[config.mk]
export PLATFORM = asap7
export DESIGN_NAME = perm_rank_engine
export DESIGN_NICKNAME = d
export VERILOG_FILES = /design/src/rtl/perm_rank_engine_pkg.sv /design/src/rtl/perm_rank_engine_lehmer.sv /design/src/rtl/perm_rank_engine.sv
export SDC_FILE = /design/constraint.sdc
export NUM_CORES = 1
export LEC_CHECK = 0
export BUFFER_PORTS_ARGS = -buffer_cell BUFx2_ASAP7_75t_R
export CAP_MARGIN = 25
export CORE_ASPECT_RATIO = 1.4
export CORE_MARGIN = 2
export CORE_UTILIZATION = 30
export CORNER = TC
export CTS_BUF_LIST = BUFx8_ASAP7_75t_R BUFx16f_ASAP7_75t_R
export DETAILED_ROUTE_END_ITERATION = 16
export HOLD_SLACK_MARGIN = 6.0
export PLACE_DENSITY = 0.6
export RECOVER_POWER = 25
export SLEW_MARGIN = 10
export SYNTH_ARGS = -nofsm -noshare
export SYNTH_HDL_FRONTEND = slang
export SYNTH_SLANG_ARGS = --single-unit
[constraint.sdc]
# times in ps, capacitances in fF
create_clock -name clk -period 580 [get_ports clk]
set_clock_uncertainty 20 [all_clocks]
set_input_delay 58 -clock clk [delete_from_list [all_inputs] [get_ports clk]]
set_output_delay 58 -clock clk [all_outputs]
set_load 5 [all_outputs]
[src/rtl/perm_rank_engine_pkg.sv]
// Shared constants, state encodings and width helpers for the permutation rank/unrank engine.
package perm_rank_engine_pkg;

  localparam int DEF_CLB_N = 5;
  localparam int DEF_CLB_M = 3;
  localparam int DEF_CLB_K = 4;

  localparam logic PRM_RANK   = 1'b0;
  localparam logic PRM_UNRANK = 1'b1;

  typedef enum logic [2:0] {
    PRM_IDLE   = 3'd0,
    PRM_RANKST = 3'd1,
    PRM_DIGIT  = 3'd2,
    PRM_SELECT = 3'd3,
    PRM_DONE   = 3'd4
  } prm_state_e;

  function automatic int fact(input int k);
    int r;
    r = 1;
    for (int i = 2; i <= k; i++) r = r * i;
    return r;
  endfunction

  // Ceiling log2: bits to address x distinct values.
  function automatic int log2(input int x);
    int n;
    n = 0;
    while ((1 << n) < x) n++;
    return n;
  endfunction

  // Bits needed to hold the value x itself.
  function automatic int log2f(input int x);
    int n;
    int v;
    n = 0;
    v = x;
    while (v > 0) begin
      n++;
      v = v >> 1;
    end
    return n;
  endfunction

endpackage

[src/rtl/perm_rank_engine_lehmer.sv]
// Lehmer digit helper: counts unused values below a value and finds the digit-th unused value.
module lehmer_digit_unit #(
  parameter int CLB_K = 4,
  parameter int PW    = 3
) (
  input  logic [CLB_K-1:0] used,
  input  logic [PW-1:0]    value,
  input  logic [PW-1:0]    digit,
  output logic [PW-1:0]    below,
  output logic [PW-1:0]    nth
);

  logic [PW:0] seen;

  always_comb begin
    below = '0;
    nth   = '0;
    seen  = '0;
    for (int j = 0; j < CLB_K; j++) begin
      if (!used[j]) begin
        if ((PW+1)'(j) < {1'b0, value}) below = below + 1'b1;
        if (seen == {1'b0, digit}) nth = PW'(j);
        seen = seen + 1'b1;
      end
    end
  end

endmodule

[src/rtl/perm_rank_engine.sv]
// Iterative permutation <-> lexicographic rank converter, one element per clock, with error flagging.
module perm_rank_engine
  import perm_rank_engine_pkg::*;
#(
  parameter int CLB_N = DEF_CLB_N,
  parameter int CLB_M = DEF_CLB_M,
  parameter int CLB_K = DEF_CLB_K,
  localparam int PW   = log2(CLB_M + CLB_N),
  localparam int ENW  = log2f(fact(CLB_K))
) (
  input  logic                clk,
  input  logic                rst_n,
  input  logic                in_valid,
  output logic                in_ready,
  input  logic                in_mode,
  input  logic [PW*CLB_K-1:0] in_prm,
  input  logic [ENW-1:0]      in_enm,
  output logic                out_valid,
  input  logic                out_ready,
  output logic                out_mode,
  output logic [PW*CLB_K-1:0] out_prm,
  output logic [ENW-1:0]      out_enm,
  output logic                out_err
);

  localparam int FACT = fact(CLB_K);

  prm_state_e         state;
  logic [PW-1:0]      idx;
  logic [ENW-1:0]     acc;
  logic [CLB_K-1:0]   used;
  logic [PW-1:0]      prm_q [CLB_K];
  logic [PW-1:0]      dig_q [CLB_K];
  logic               err;
  logic               mode_q;
  logic [ENW-1:0]     enm_q;

  logic [PW-1:0]      cur_val, cur_dig, below, nth, mark_val, rem;
  logic [ENW-1:0]     rank_next, quo;
  logic [CLB_K-1:0]   hit;
  logic               in_range, step_err, last;
  logic [PW*CLB_K-1:0] prm_flat, sel_flat;

  assign in_ready = (state == PRM_IDLE);
  assign last     = (idx == PW'(CLB_K - 1));

  always_comb begin
    cur_val = '0;
    cur_dig = '0;
    for (int j = 0; j < CLB_K; j++) begin
      if (idx == PW'(j)) begin
        cur_val = prm_q[j];
        cur_dig = dig_q[j];
      end
    end
  end

  lehmer_digit_unit #(.CLB_K(CLB_K), .PW(PW)) u_digit (
    .used  (used),
    .value (cur_val),
    .digit (cur_dig),
    .below (below),
    .nth   (nth)
  );

  // Multiplier/divisor is K-idx, a constant per branch, so no general divider is built.
  always_comb begin
    rank_next = '0;
    quo       = '0;
    rem       = '0;
    for (int j = 0; j < CLB_K; j++) begin
      if (idx == PW'(j)) begin
        rank_next = acc * ENW'(CLB_K - j) + ENW'(below);
        quo       = acc / ENW'(CLB_K - j);
        rem       = PW'(acc % ENW'(CLB_K - j));
      end
    end
  end

  always_comb begin
    mark_val = (state == PRM_SELECT) ? nth : cur_val;
    for (int j = 0; j < CLB_K; j++) hit[j] = (mark_val == PW'(j));
    in_range = ({1'b0, cur_val} < (PW+1)'(CLB_K));
    step_err = !in_range || (|(hit & used));
    prm_flat = '0;
    sel_flat = '0;
    for (int j = 0; j < CLB_K; j++) begin
      prm_flat[PW*j +: PW] = prm_q[j];
      sel_flat[PW*j +: PW] = (idx == PW'(j)) ? nth : prm_q[j];
    end
  end

  always_ff @(posedge clk or negedge rst_n) begin
    if (!rst_n) begin
      state     <= PRM_IDLE;
      idx       <= '0;
      acc       <= '0;
      used      <= '0;
      err       <= 1'b0;
      mode_q    <= 1'b0;
      enm_q     <= '0;
      out_valid <= 1'b0;
      out_mode  <= 1'b0;
      out_prm   <= '0;
      out_enm   <= '0;
      out_err   <= 1'b0;
      for (int j = 0; j < CLB_K; j++) begin
        prm_q[j] <= '0;
        dig_q[j] <= '0;
      end
    end else begin
      case (state)
        PRM_IDLE: begin
          if (in_valid) begin
            mode_q <= in_mode;
            enm_q  <= in_enm;
            used   <= '0;
            for (int j = 0; j < CLB_K; j++) prm_q[j] <= in_prm[PW*j +: PW];
            if (in_mode == PRM_UNRANK) begin
              acc   <= in_enm;
              err   <= ({1'b0, in_enm} >= (ENW+1)'(FACT));
              idx   <= PW'(CLB_K - 1);
              state <= PRM_DIGIT;
            end else begin
              acc   <= '0;
              err   <= 1'b0;
              idx   <= '0;
              state <= PRM_RANKST;
            end
          end
        end
        PRM_RANKST: begin
          acc  <= rank_next;
          used <= used | hit;
          err  <= err | step_err;
          if (last) begin
            out_valid <= 1'b1;
            out_mode  <= mode_q;
            out_prm   <= prm_flat;
            out_enm   <= (err | step_err) ? '0 : rank_next;
            out_err   <= err | step_err;
            state     <= PRM_DONE;
          end else begin
            idx <= idx + 1'b1;
          end
        end
        PRM_DIGIT: begin
          acc <= quo;
          for (int j = 0; j < CLB_K; j++) if (idx == PW'(j)) dig_q[j] <= rem;
          if (idx == '0) state <= PRM_SELECT;
          else           idx   <= idx - 1'b1;
        end
        PRM_SELECT: begin
          used <= used | hit;
          for (int j = 0; j < CLB_K; j++) if (idx == PW'(j)) prm_q[j] <= nth;
          if (last) begin
            out_valid <= 1'b1;
            out_mode  <= mode_q;
            out_prm   <= err ? '0 : sel_flat;
            out_enm   <= enm_q;
            out_err   <= err;
            state     <= PRM_DONE;
          end else begin
            idx <= idx + 1'b1;
          end
        end
        PRM_DONE: begin
          if (out_ready) begin
            out_valid <= 1'b0;
            state     <= PRM_IDLE;
          end
        end
        default: state <= PRM_IDLE;
      endcase
    end
  end

endmodule

* Word level (Yosys, flattened, before mapping) *
Cells that the tools add are included.

cells by class
  add/sub/neg operators = 11
  muxes and demuxes = 76
  eq/ne operators = 22
  bitwise operators = 3
  reduce and logical (&&, ||, !) cells = 28
  div/mod/pow operators = 2
  $mul = 1
  $lt $le $gt $ge = 6

operator list
  kind                                                  number
  two-way mux 3 bit                                     36
  two-way mux 5 bit                                     12
  two-way mux 12 bit                                    4
  case mux 12 bit (2 select lines)                      2
  adder 5 x 3 -> 5 bit                                  4
  equality test 3 x 2 -> 1 bit (second input constant)  6
  AND reduction 2 bit                                   9
  inequality test 2 bit (second input constant)         8
  case mux 5 bit (3 select lines)                       1
  adder 3 x 1 -> 3 bit (second input constant)          4
  two-way mux 4 bit                                     3
  case mux 3 bit (4 select lines)                       1
  case mux 5 bit (2 select lines)                       1
  nonzero test 2 bit                                    5
  equality test 3 x 1 -> 1 bit (second input constant)  3
  zero test 3 bit                                       3
  two-way mux 1 bit                                     9
  case mux 3 bit (3 select lines)                       1
  AND reduction 3 bit                                   3
  equality test 4 x 3 -> 1 bit                          2
  case mux 4 bit (2 select lines)                       1
  AND reduction 4 bit                                   2
  < comparator 1 x 3 -> 1 bit (first input constant)    2
  < comparator 2 x 3 -> 1 bit (first input constant)    2
  21 further kinds                                      25

storage, ports and cells
  output and inout bits = 21
  register bits = 66

* Longest topological paths before layout *
Gate-level depths: netlist (run 1).

  depth after elaboration = 25
  depth in mapped cells = 18
  depth with buffers taken out = 16

* Modules after synthesis *
Synthesis (run 1) repeated with hierarchy kept, for this count alone.

unflattened totals
  cell total of the unflattened synthesis = 525
  area, all modules = 69.080 µm²

modules (own cells, without submodules)
  module             area an instance (µm²)  cells each  seq. area each (µm²)  times used
  perm_rank_engine   64.196                  480         23.503                1
  lehmer_digit_unit  4.884                   45          0.000                 1

* Worst setup path after synthesis (run 1) *
No wires, ideal clock.

  path kind = reg-to-reg
  start = register idx[1]
  end = register acc[3]
  setup time = 27.1 ps
  slack = 15.8 ps
  stages on the path, launching flop included = 17
  arrival = 517.1 ps
  data required time = 532.9 ps
  buffers on the path = 1
  path through = DFFASRHQNx1 -> INVx1 -> OA211x2 -> NOR3x2 -> OA21x2 -> OAI21x1 -> AO21x1 -> BUFx3 -> XNOR2x2 -> OR2x2 -> FAx1 -> XNOR2x2 -> XNOR2x2 -> AO222x2 -> NOR2x1 -> OA211x2 -> AOI21x1

on the way
  longest elaborated chain between the ends = 23
  elaborated cells on any way between the ends = 37
  those cells by class = add/sub (7); order compare (4); eq/ne (4); mux (20); reduce/logical (2)

RTL lines
  element                          line                                            source
  from (decl)                      perm_rank_engine.sv:29                          logic [PW-1:0] idx;
  from (signal assigned)           perm_rank_engine.sv:122                         idx <= PW'(CLB_K - 1);
  from (signal assigned)           perm_rank_engine.sv:144                         idx <= idx + 1'b1;
  from (signal assigned)           perm_rank_engine.sv:151                         else idx <= idx - 1'b1;
  zero test 3 bit                  perm_rank_engine.sv:51, perm_rank_engine.sv:72
  two-way mux 3 bit (4 in a row)   perm_rank_engine.sv:51                          if (idx == PW'(j)) begin
  < comparator 1 x 3 -> 1 bit      perm_rank_engine_lehmer.sv:21                   if ((PW+1)'(j) < {1'b0, value}) below = below + 1'b1;
  two-way mux 1 bit                perm_rank_engine_lehmer.sv:21
  two-way mux 3 bit                perm_rank_engine_lehmer.sv:20                   if (!used[j]) begin
  adder 3 x 1 -> 3 bit             perm_rank_engine_lehmer.sv:21
  two-way mux 3 bit                perm_rank_engine_lehmer.sv:21
  two-way mux 3 bit                perm_rank_engine_lehmer.sv:20
  adder 3 x 1 -> 3 bit             perm_rank_engine_lehmer.sv:21
  two-way mux 3 bit                perm_rank_engine_lehmer.sv:21
  two-way mux 3 bit                perm_rank_engine_lehmer.sv:20
  adder 3 x 1 -> 3 bit             perm_rank_engine_lehmer.sv:21
  two-way mux 3 bit                perm_rank_engine_lehmer.sv:21
  two-way mux 3 bit                perm_rank_engine_lehmer.sv:20
  adder 5 x 3 -> 5 bit             perm_rank_engine.sv:73                          rank_next = acc * ENW'(CLB_K - j) + ENW'(below);
  two-way mux 5 bit (4 in a row)   perm_rank_engine.sv:72                          if (idx == PW'(j)) begin
  case mux 5 bit (3 select lines)  perm_rank_engine.sv:112                         case (state)
  to (signal assigned)             perm_rank_engine.sv:120                         acc <= in_enm;
  to (signal assigned)             perm_rank_engine.sv:133                         acc <= rank_next;
  to (signal assigned)             perm_rank_engine.sv:148                         acc <= quo;
  to (decl)                        perm_rank_engine.sv:30                          logic [ENW-1:0] acc;

Several ways; a longest one is shown, not always the timed one. The select of a mux whose other input is x is not followed.
A chain may end at the register's enable or synchronous reset.

* Final worst setup path (run 1) *
  start = register idx[1]
  end = register acc[2]

Same word-level chain as after synthesis.

==> results of run 1 <==
worst reg2reg max path, stage by stage, from the launching register on:
cell and delay, ps:
DFFASRHQNx1 74, OR2x2 31, OA211x2 41, OR4x1 50
OA21x2 24, AOI22x1 16, AND3x4 32, NAND2x2 12
FAx1 33, FAx1 64, NAND2x1 13, OA211x2 35
AO21x1 25, AOI22x1 20, NOR2x1 16, OR4x1 40
OA21x2 19
cell families after synthesis:
family                     after synthesis  share of synthesized area (%)
DFF                                     62                           33.5
buffers and inverters                   95                           7.91
and+or+nand+nor                        157                           20.8
xor gates and xnor gates                20                           4.66
AOI/OAI and AO/OA                      191                           31.0
other                                    1                         0.0624
adders and majority gates                8                           2.02
sequential cells by signal, indices dropped and copies added (netlist names), 3 cells and up:
name / cells
acc: 5
out_prm: 12
used: 4
prm_flat: 12
enm_q: 5
state: 3
dig_q: 8
idx: 3
out_enm: 5
metrics by stage:
stage | setup TNS, ps | cells | hold slack [ps] | utilization [%]
after global placement | 0 | 758 | 36.7 | 34.4
after CTS | 0 | 777 | 6.08 | 35.4
after global routing | -4.22 | 785 | 6.49 | 35.8
after floorplan | 0 | 595 | 16.8 | -
after detailed placement | 0 | 758 | 37.9 | 34.4
final | 0 | 785 | 7.12 | 35.8
worst max-delay path by stage:
stage           start          to  slack (ps)  cells past startpoint
3_5_place_dp   idx[0]      acc[3]           7                     16
2_1_floorplan  idx[1]      acc[3]          16                     16
5_1_grt        idx[1]  out_enm[2]          -2                     16
3_3_place_gp   idx[0]      acc[2]          17                     17
6_report       idx[1]      acc[2]          10                     16
4_1_cts        idx[0]      acc[2]           4                     17
layout by cell type, fill, tap and decap left out, drive strengths merged, types with 5 or more instances in the layout:
cell type / n
FA: 5
XOR2: 7
OA211: 19
AO221: 12
OR4: 7
NAND2: 31
NOR2: 34
OAI21: 15
XNOR2: 13
OR2: 6
DFFASRHQN: 62
INV: 67
BUF: 86
AND2: 18
TIEHI: 62
AO21: 49
OA21: 51
AOI21: 19
OR3: 24
AO32: 7
AND3: 21
AOI22: 5
AND4: 9
metal layers:
metal	vias to the layer above	GRT usage, %	wire, um
M7	-	0	0
M6	0	0	0
M5	0	1.61	50
M4	37	0.801	101
M3	290	13.2	1000
M2	3148	11.7	634
M1	2020	-	-
area by class of cell:
cell class | instances | share of cell area (%)
clock buffers | 9 | 1.92
clock inverters | 7 | 0.604
inverters | 60 | 3.22
multi-input cells | 376 | 50.2
flip-flops and latches | 62 | 28.7
well taps | 132 | 4.69
tie cells | 62 | 3.31
repair buffers | 77 | 7.45
timing repair:
item | 4_1_cts | 5_1_grt
setup buffers | 0 | 7
hold buffers | 3 | 0
endpoints found under the hold margin | 3 | 0
setup endpoints to repair | 0 | 3
resized for setup | 0 | 3
==> metrics.md, run 1 <==
| Metric | Value |
|---|---|
| Tightest Pin Transition | `176 ps` |
| CP peak stage delay | `74 ps` |
| CP delay by family, top | `simple AND/OR/NAND/NOR gates` |
| Syn Std Cell Area | `70.1 sq um` |
| Top FF cell, synth | `DFFASRHQNx1` |
| Core Area | `229 sq um` |
| Tot GR Track Use | `5.71%` |
| Post-DP Area | `78.8 sq um` |
| R2R Setup Slk | `10 ps` |
| Final setup margin | `10.3 ps` |
| Tcrit/Tclk final | `98.2%` |
| Iter 0 DRT Violations | `192` |
| Largest net degree at the start of global routing | `63` |
| ANT nets after route | `0` |
| Drt wl/cell | `2.28 um` |
| # diodes | `0` |
| Final hold violation count | `0` |
| Highest Clock Rate | `1.76 GHz` |
| Design area | `82.0 sq um` |
| Filler cells | `1120` |
| Ranking of synthesized cells by area | `DFFASRHQNx1 34%, OA21x2 7.4%, AO21x1 5.9%` |
| Die width | `16.9 um` |
| Clock Path Buffers | `2` |
| Tmin final | `570 ps` |
| PortBufs | `42` |
| Synth top area share | `33.5%` |
| Crit path DAT | `598 ps` |
| Total grt overflow | `0` |
| R2r endpoint | `acc[2]` |
| Vert. Die Dim | `22.1 um` |
| Maxcap violations | `0` |
| Post-synth top cells | `62 x DFFASRHQNx1, 59 x INVx1, 51 x OA21x2` |
| Layout cell share with drive strength beyond 1 | `34.0%` |
| Die area | `374 sq um` |
| Req. time, crit path | `608 ps` |
| Setup crit end kind | `flop` |
| Clk sinks | `62` |
| First-pass GRT wire length | `2730 um` |
| Slew HR | `45.1%` |
| # setup viols final | `0` |
| CTS buffer count | `9` |
| Synth cell types | `46` |
| Multi-input combinational cell area | `41.1 sq um` |
| #FFs+latches synth | `62` |
| Ys async rst share | `100%` |
| Register area | `23.5 sq um` |
| Area growth syn-to-layout | `17.1%` |
| Min-delay worst type | `primary input to flop` |
| Initial Util | `30.6%` |
| Hold Crit Start | `in_enm[2]` |
| Register area share after synthesis | `33.5%` |
| Cell depth of the worst flop-to-flop path | `16` |
| Clk Latency, worst-skew pair | `54 ps` |
| Area leader, netlist | `DFFASRHQNx1` |
| Status | `finished, final reports clean` |
| CP Class | `flop to flop` |
| Detailed Routing Iterations Pass 1 | `4` |
| Mean Syn Cell Area | `0.131 sq um` |
| Htree depth | `3` |
| RSZ-0062 raised after global routing | `yes` |
| Critical path's slowest cell | `DFFASRHQNx1` |
| CTS root buf | `BUFx8` |
| Vias in the first global route | `5002` |
| WL final | `1790 um` |
| Max Slew Vio Count | `0` |
| Cells after Synth | `534` |
| Startpoint types | `flop` |
| Hold Path Sink | `enm_q[2]` |
| Drt via density | `7.00` |
| DR DRC count | `0` |
| Worst Path Buf+Inv | `0` |
| Clock-pin slew on the worst setup and hold paths | `16 ps` |
| Vias | `5495` |
| WHS Path Cells | `2` |
| CTS tree | `built` |
| Routability cong. | `0.615` |
| Count leader, synth | `DFFASRHQNx1` |
| CP Max Fanout | `5` |
| Nets@finish | `675` |
| YS warnings | `1` |
| CP Cell Sequence | `OR2x2 -> OA211x2 -> OR4x1 -> OA21x2 -> AOI22x1 -> AND3x4 -> NAND2x2 -> FAx1 -> FAx1 -> NAND2x1 -> OA211x2 -> AO21x1 -> AOI22x1 -> NOR2x1 -> OR4x1 -> OA21x2` |
| Hpwl dp | `1340 um` |
| FP Rows | `66` |
| Pre-CTS setup slack | `6.52 ps` |
| RR Startpoint | `idx[1]` |
| # IOs | `43` |
Power of run 1 is left out: the tool's default activity adds up to more than one toggle a clock period on the data nets, which glitch-free logic cannot reach.
==> run 2: changes to the inputs <==
--- a/config.mk
+++ b/config.mk
@@ -14,7 +14,7 @@
 export CTS_BUF_LIST = BUFx8_ASAP7_75t_R BUFx16f_ASAP7_75t_R
 export DETAILED_ROUTE_END_ITERATION = 16
 export HOLD_SLACK_MARGIN = 6.0
-export PLACE_DENSITY = 0.6
+export PLACE_DENSITY = 0.59
 export RECOVER_POWER = 25
 export SLEW_MARGIN = 10
 export SYNTH_ARGS = -nofsm -noshare
==> constraint.sdc (replaced) <==
# times in ps, capacitances in fF
create_clock -name clk -period 673 [get_ports clk]
set_clock_uncertainty 20 [all_clocks]
set_input_delay 67.3 -clock clk [delete_from_list [all_inputs] [get_ports clk]]
set_output_delay 67.3 -clock clk [all_outputs]
set_load 5 [all_outputs]
==> metrics.md, run 2 (synthesis gave the netlist of run 1 again) <==
| Metric | Value |
|---|---|
| Multi-input combinational cell area | `41.0 sq um (-0.39%)` |
| ANT nets after route | `0 (unchanged)` |
| Min-delay worst type | `primary input to flop` |
| Maxcap violations | `0 (unchanged)` |
| CTS root buf | `BUFx8` |
| Filler cells | `1116 (-0.36%)` |
| Routability cong. | `0.602 (-2.1%)` |
| Routed length on M2 | `636 um (+0.32%)` |
| Post-CTS resize count | `0 (unchanged)` |
| Highest Clock Rate | `1.64 GHz (-6.8%)` |
| Largest net degree at the start of global routing | `63 (unchanged)` |
| CTS Hold Bufs | `0 (-3)` |
| CP delay by family, top | `compound AO/OA/AOI/OAI gates` |
| Detailed Routing Iterations Pass 1 | `4 (unchanged)` |
| Area growth syn-to-layout | `13.4%` |
| Sum Neg Setup Slack | `0 ps (unchanged)` |
| Total grt overflow | `0 (unchanged)` |
| WL final | `1790 um (about the same)` |
| Register area | `23.5 sq um (unchanged)` |
| Hpwl dp | `1340 um (-0.45%)` |
| # setup viols final | `0 (unchanged)` |
| Core Area | `229 sq um (unchanged)` |
| R2R Setup Slk | `62 ps (+51 ps)` |
| Clk Latency, worst-skew pair | `54 ps (about the same)` |
| CP Class | `flop to flop` |
| Routed M4 length | `98 um (-3.0%)` |
| CP endpoint | `acc[2]` |
| WP depth | `14 (-2)` |
| Tcrit/Tclk final | `90.9% (-7.4 points)` |
| CTS tree | `built` |
| PortBufs | `42 (unchanged)` |
| Most frequent cells in the layout | `62 x DFFASRHQNx1, 62 x TIEHIx1, 60 x INVx1` |
| Vert. Die Dim | `22.1 um (unchanged)` |
| DR DRC count | `0 (unchanged)` |
| Setup crit end kind | `flop` |
| CP Max Fanout | `11 (+6)` |
| Vias | `5398 (-1.8%)` |
| Clock-pin slew on the worst setup and hold paths | `16 ps (about the same)` |
| M3 wire length | `1000 um (unchanged)` |
| Nets@finish | `648 (-4.0%)` |
| # diodes | `0 (unchanged)` |
| Cell depth of the worst flop-to-flop path | `14 (-2)` |
| # IOs | `43 (unchanged)` |
| Final std cells w/o fill | `758 (-3.4%)` |
| CP Cell Sequence | `OA211x2 -> NOR3x2 -> OA21x2 -> OAI21x1 -> AO21x1 -> FAx1 -> FAx1 -> NAND2x1 -> OA211x2 -> AO21x1 -> AOI22x1 -> NOR2x1 -> OR4x1 -> OA21x2` |
| RSZ-0062 raised after global routing | `no` |
| RR Startpoint | `idx[0]` |
| Clock Path Buffers | `2 (unchanged)` |
| Clk sinks | `62 (unchanged)` |
| CP peak stage delay | `97 ps (+23 ps)` |
| Tmin final | `611 ps (+41.8 ps)` |
| Max Slew Vio Count | `0 (unchanged)` |
| Critical path's slowest cell | `DFFASRHQNx1` |
| CTS buffer count | `9 (unchanged)` |
| Initial Util | `30.6% (unchanged)` |
| R2r endpoint | `acc[2]` |
| Die area | `374 sq um (unchanged)` |
| Startpoint types | `flop` |
| Post-CTS setup buffers | `0 (unchanged)` |
| Worst Path Buf+Inv | `0 (unchanged)` |
| Req. time, crit path | `701 ps (+93 ps)` |
| Slew HR | `46.0% (+0.88 points)` |
| WHS | `14.2 ps (+7.05 ps)` |
| CP Launch Point | `idx[0]` |
| Tightest Pin Transition | `173 ps (-2.83 ps)` |
| Final hold violation count | `0 (unchanged)` |
| Drt wl/cell | `2.36 um (+3.5%)` |
| Crit path DAT | `640 ps (+42 ps)` |
| Drt via density | `7.12 (+1.7%)` |
| First-pass GRT wire length | `2750 um (+0.92%)` |
| Status | `finished, final reports clean` |
| Die width | `16.9 um (unchanged)` |
| Iter 0 DRT Violations | `164 (-15%)` |
| Placed cells | `741 (-2.2%)` |
| Layout cell share with drive strength beyond 1 | `31.0% (-3.0 points)` |
| Vias in the first global route | `4995 (-0.14%)` |
| Tot GR Track Use | `5.78% (+0.072 points)` |
| FP Rows | `66 (unchanged)` |
| Post-layout util | `34.7% (-1.1 points)` |
| Htree depth | `3 (unchanged)` |
run 2: metrics by stage:
step           worst slack [ps]  area [sq um]
2_1_floorplan               109          72.7
3_3_place_gp               74.0          77.4
3_5_place_dp               68.2          77.4
4_1_cts                    66.7          79.4
5_1_grt                    44.4          79.5
6_report                   61.5          79.5
run 2: worst min path at each step:
stage / start / cells after the start / end / slack [ps]
after floorplan: rst_n / 0 / acc[0] / 26
after global placement: dig_q[1] / 1 / dig_q[1] / 37
after detailed placement: out_prm[11] / 1 / out_prm[11] / 38
after CTS: in_prm[11] / 2 / prm_flat[11] / 12
after global routing: in_prm[11] / 2 / prm_flat[11] / 13
final: in_prm[11] / 2 / prm_flat[11] / 14
run 2: area by class of cell:
type                            instances  area share [%]
Multi-Input combinational cell        376            51.6
Sequential cell                        62            29.6
Tap cell                              132            4.84
Timing Repair Buffer                   50            4.70
Tie cell                               62            3.41
Inverter                               60            3.32
Clock buffer                            9            1.98
Clock inverter                          7           0.624
run 2: metal layers:
layer / global-route usage, % / part of all wire (%) / up-vias
M1: - / - / 1968
M2: 11.6 / 36 / 3122
M3: 13.5 / 56 / 273
M4: 0.980 / 5.5 / 35
M5: 1.61 / 2.8 / 0
M6: 0 / 0 / 0
M7: 0 / 0 / -
Power of run 2 is left out for the same reason.
==> run 3: changes to the inputs <==
--- a/config.mk
+++ b/config.mk
@@ -11,7 +11,7 @@
 export CORE_MARGIN = 2
 export CORE_UTILIZATION = 30
 export CORNER = TC
-export CTS_BUF_LIST = BUFx8_ASAP7_75t_R BUFx16f_ASAP7_75t_R
+export CTS_BUF_LIST = BUFx4_ASAP7_75t_R
 export DETAILED_ROUTE_END_ITERATION = 16
 export HOLD_SLACK_MARGIN = 6.0
 export PLACE_DENSITY = 0.59
==> metrics.md, run 3 (synthesis gave the netlist of run 1 again) <==
| Metric | Value |
|---|---|
| Clock-pin slew on the worst setup and hold paths | `22 ps (+6 ps)` |
| Maxcap violations | `0 (unchanged)` |
| Highest Clock Rate | `1.63 GHz (about the same)` |
| Final hold violation count | `0 (unchanged)` |
| CTS root buf | `BUFx4` |
| Max Slew Vio Count | `0 (unchanged)` |
| Drt via density | `7.08 (-0.59%)` |
| Routed M4 length | `96 um (-2.0%)` |
| Post-CTS setup buffers | `0 (unchanged)` |
| DR DRC count | `0 (unchanged)` |
| # diodes | `0 (unchanged)` |
| PortBufs | `42 (unchanged)` |
| Initial Util | `30.6% (unchanged)` |
| Sum Neg Setup Slack | `0 ps (unchanged)` |
| Tmin final | `612 ps (+0.465 ps)` |
| Startpoint types | `flop` |
| CTS buffer count | `9 (unchanged)` |
| Die area | `374 sq um (unchanged)` |
| Core Area | `229 sq um (unchanged)` |
| Total grt overflow | `0 (unchanged)` |
| RSZ-0062 raised after global routing | `no` |
| Iter 0 DRT Violations | `153 (-6.7%)` |
| Detailed Routing Iterations Pass 1 | `5 (+1)` |
| Crit path DAT | `650 ps (+11 ps)` |
| Slew HR | `46.9% (+0.93 points)` |
| # IOs | `43 (unchanged)` |
| Post-CTS resize count | `0 (unchanged)` |
| Largest net degree at the start of global routing | `63 (unchanged)` |
| Status | `finished, final reports clean` |
| Tcrit/Tclk final | `90.9% (about the same)` |
| M3 wire length | `1000 um (+0.20%)` |
| WL final | `1790 um (+0.28%)` |
| CP Class | `flop to flop` |
| Max layer used | `M5` |
| Hpwl dp | `1340 um (unchanged)` |
| Routability cong. | `0.602 (unchanged)` |
| Min-delay worst type | `primary input to flop` |
| ANT nets after route | `0 (unchanged)` |
| Req. time, crit path | `711 ps (+10 ps)` |
| Layout cell share with drive strength beyond 1 | `32.4% (+1.5 points)` |
| Vias in the first global route | `5039 (+0.88%)` |
| # setup viols final | `0 (unchanged)` |
| Tightest Pin Transition | `170 ps (-2.97 ps)` |
| Most frequent cells in the layout | `62 x DFFASRHQNx1, 62 x TIEHIx1, 59 x INVx1` |
| Die width | `16.9 um (unchanged)` |
| CTS Hold Bufs | `9 (+9)` |
| Clock Path Buffers | `2 (unchanged)` |
| Nets@finish | `660 (+1.9%)` |
| CP Max Fanout | `11 (unchanged)` |
| Tot GR Track Use | `5.80% (+0.015 points)` |
| Area growth syn-to-layout | `13.8%` |
| First-pass GRT wire length | `2760 um (+0.51%)` |
| Clk Latency, worst-skew pair | `63 ps (+9 ps)` |
| Vias | `5451 (+0.98%)` |
| Routed length on M2 | `637 um (+0.16%)` |
| Setup crit end kind | `flop` |
| Clk sinks | `62 (unchanged)` |
| Vert. Die Dim | `22.1 um (unchanged)` |
| Drt wl/cell | `2.33 um (-1.3%)` |
| Htree depth | `3 (unchanged)` |
| FP Rows | `66 (unchanged)` |
| CTS tree | `built` |
[run 3: cell count changes in the layout (fill, tap and decap cells not counted), sizes merged]
cell	change
BUF	+13
INV	-1
[run 3: area by class of cell]
| class | instances | area [sq um] |
|---|---|---|
| fill | 1111 | 149 |
| clock buffer | 10 | 1.02 |
| tap | 132 | 3.85 |
| timing repair buffer | 62 | 4.61 |
| sequential | 62 | 23.5 |
| tie | 62 | 2.71 |
| clock inverter | 6 | 0.452 |
| inverter | 60 | 2.64 |
| multi-input combinational | 376 | 41.0 |
[run 3: metrics by stage]
stage / setup slack, ps / hold WS [ps] / cell area, sq um / util [%] / cells
finish: 61.0 / 9.88 / 79.8 / 34.8 / 770
global route: 43.8 / 6.60 / 79.8 / 34.8 / 770
CTS: 65.4 / 6.64 / 79.5 / 34.7 / 766
detailed placement: 68.2 / 37.9 / 77.4 / 33.8 / 741
global placement: 74.0 / 36.7 / 77.4 / 33.8 / 741
floorplan: 109 / 26.1 / 72.7 / - / 595
[run 3: final timing paths]
path	start	end	slack, ps	cells after the start
worst max register to register	idx[0]	acc[2]	61	14
max in group asynchronous	rst_n	enm_q[3]	455	4
worst max-delay path	idx[0]	acc[2]	61	14
worst min-delay path	in_prm[4]	prm_flat[4]	10	3
worst min register to register	dig_q[0]	dig_q[0]	37	1
min in group asynchronous	rst_n	dig_q[1]	29	3
[run 3: routing by layer]
metal  up-vias  GRT usage (%)
M3         257           13.5
M1        1992              -
M6           0              0
M7           -              0
M4          33           1.00
M5           0           1.64
M2        3169           11.6
[run 3: worst max-delay path, cell delays in order (launching register included)]
cell and delay (ps):
DFFASRHQNx1 99, OA211x2 71, NOR3x2 27, OA21x2 36, OAI21x1 14, AO21x1 51, FAx1 47, FAx1 68
NAND2x1 13, OA211x2 36, AO21x1 25, AOI22x1 21, NOR2x1 16, OR4x1 39, OA21x2 19
Power of run 3 is left out for the same reason.
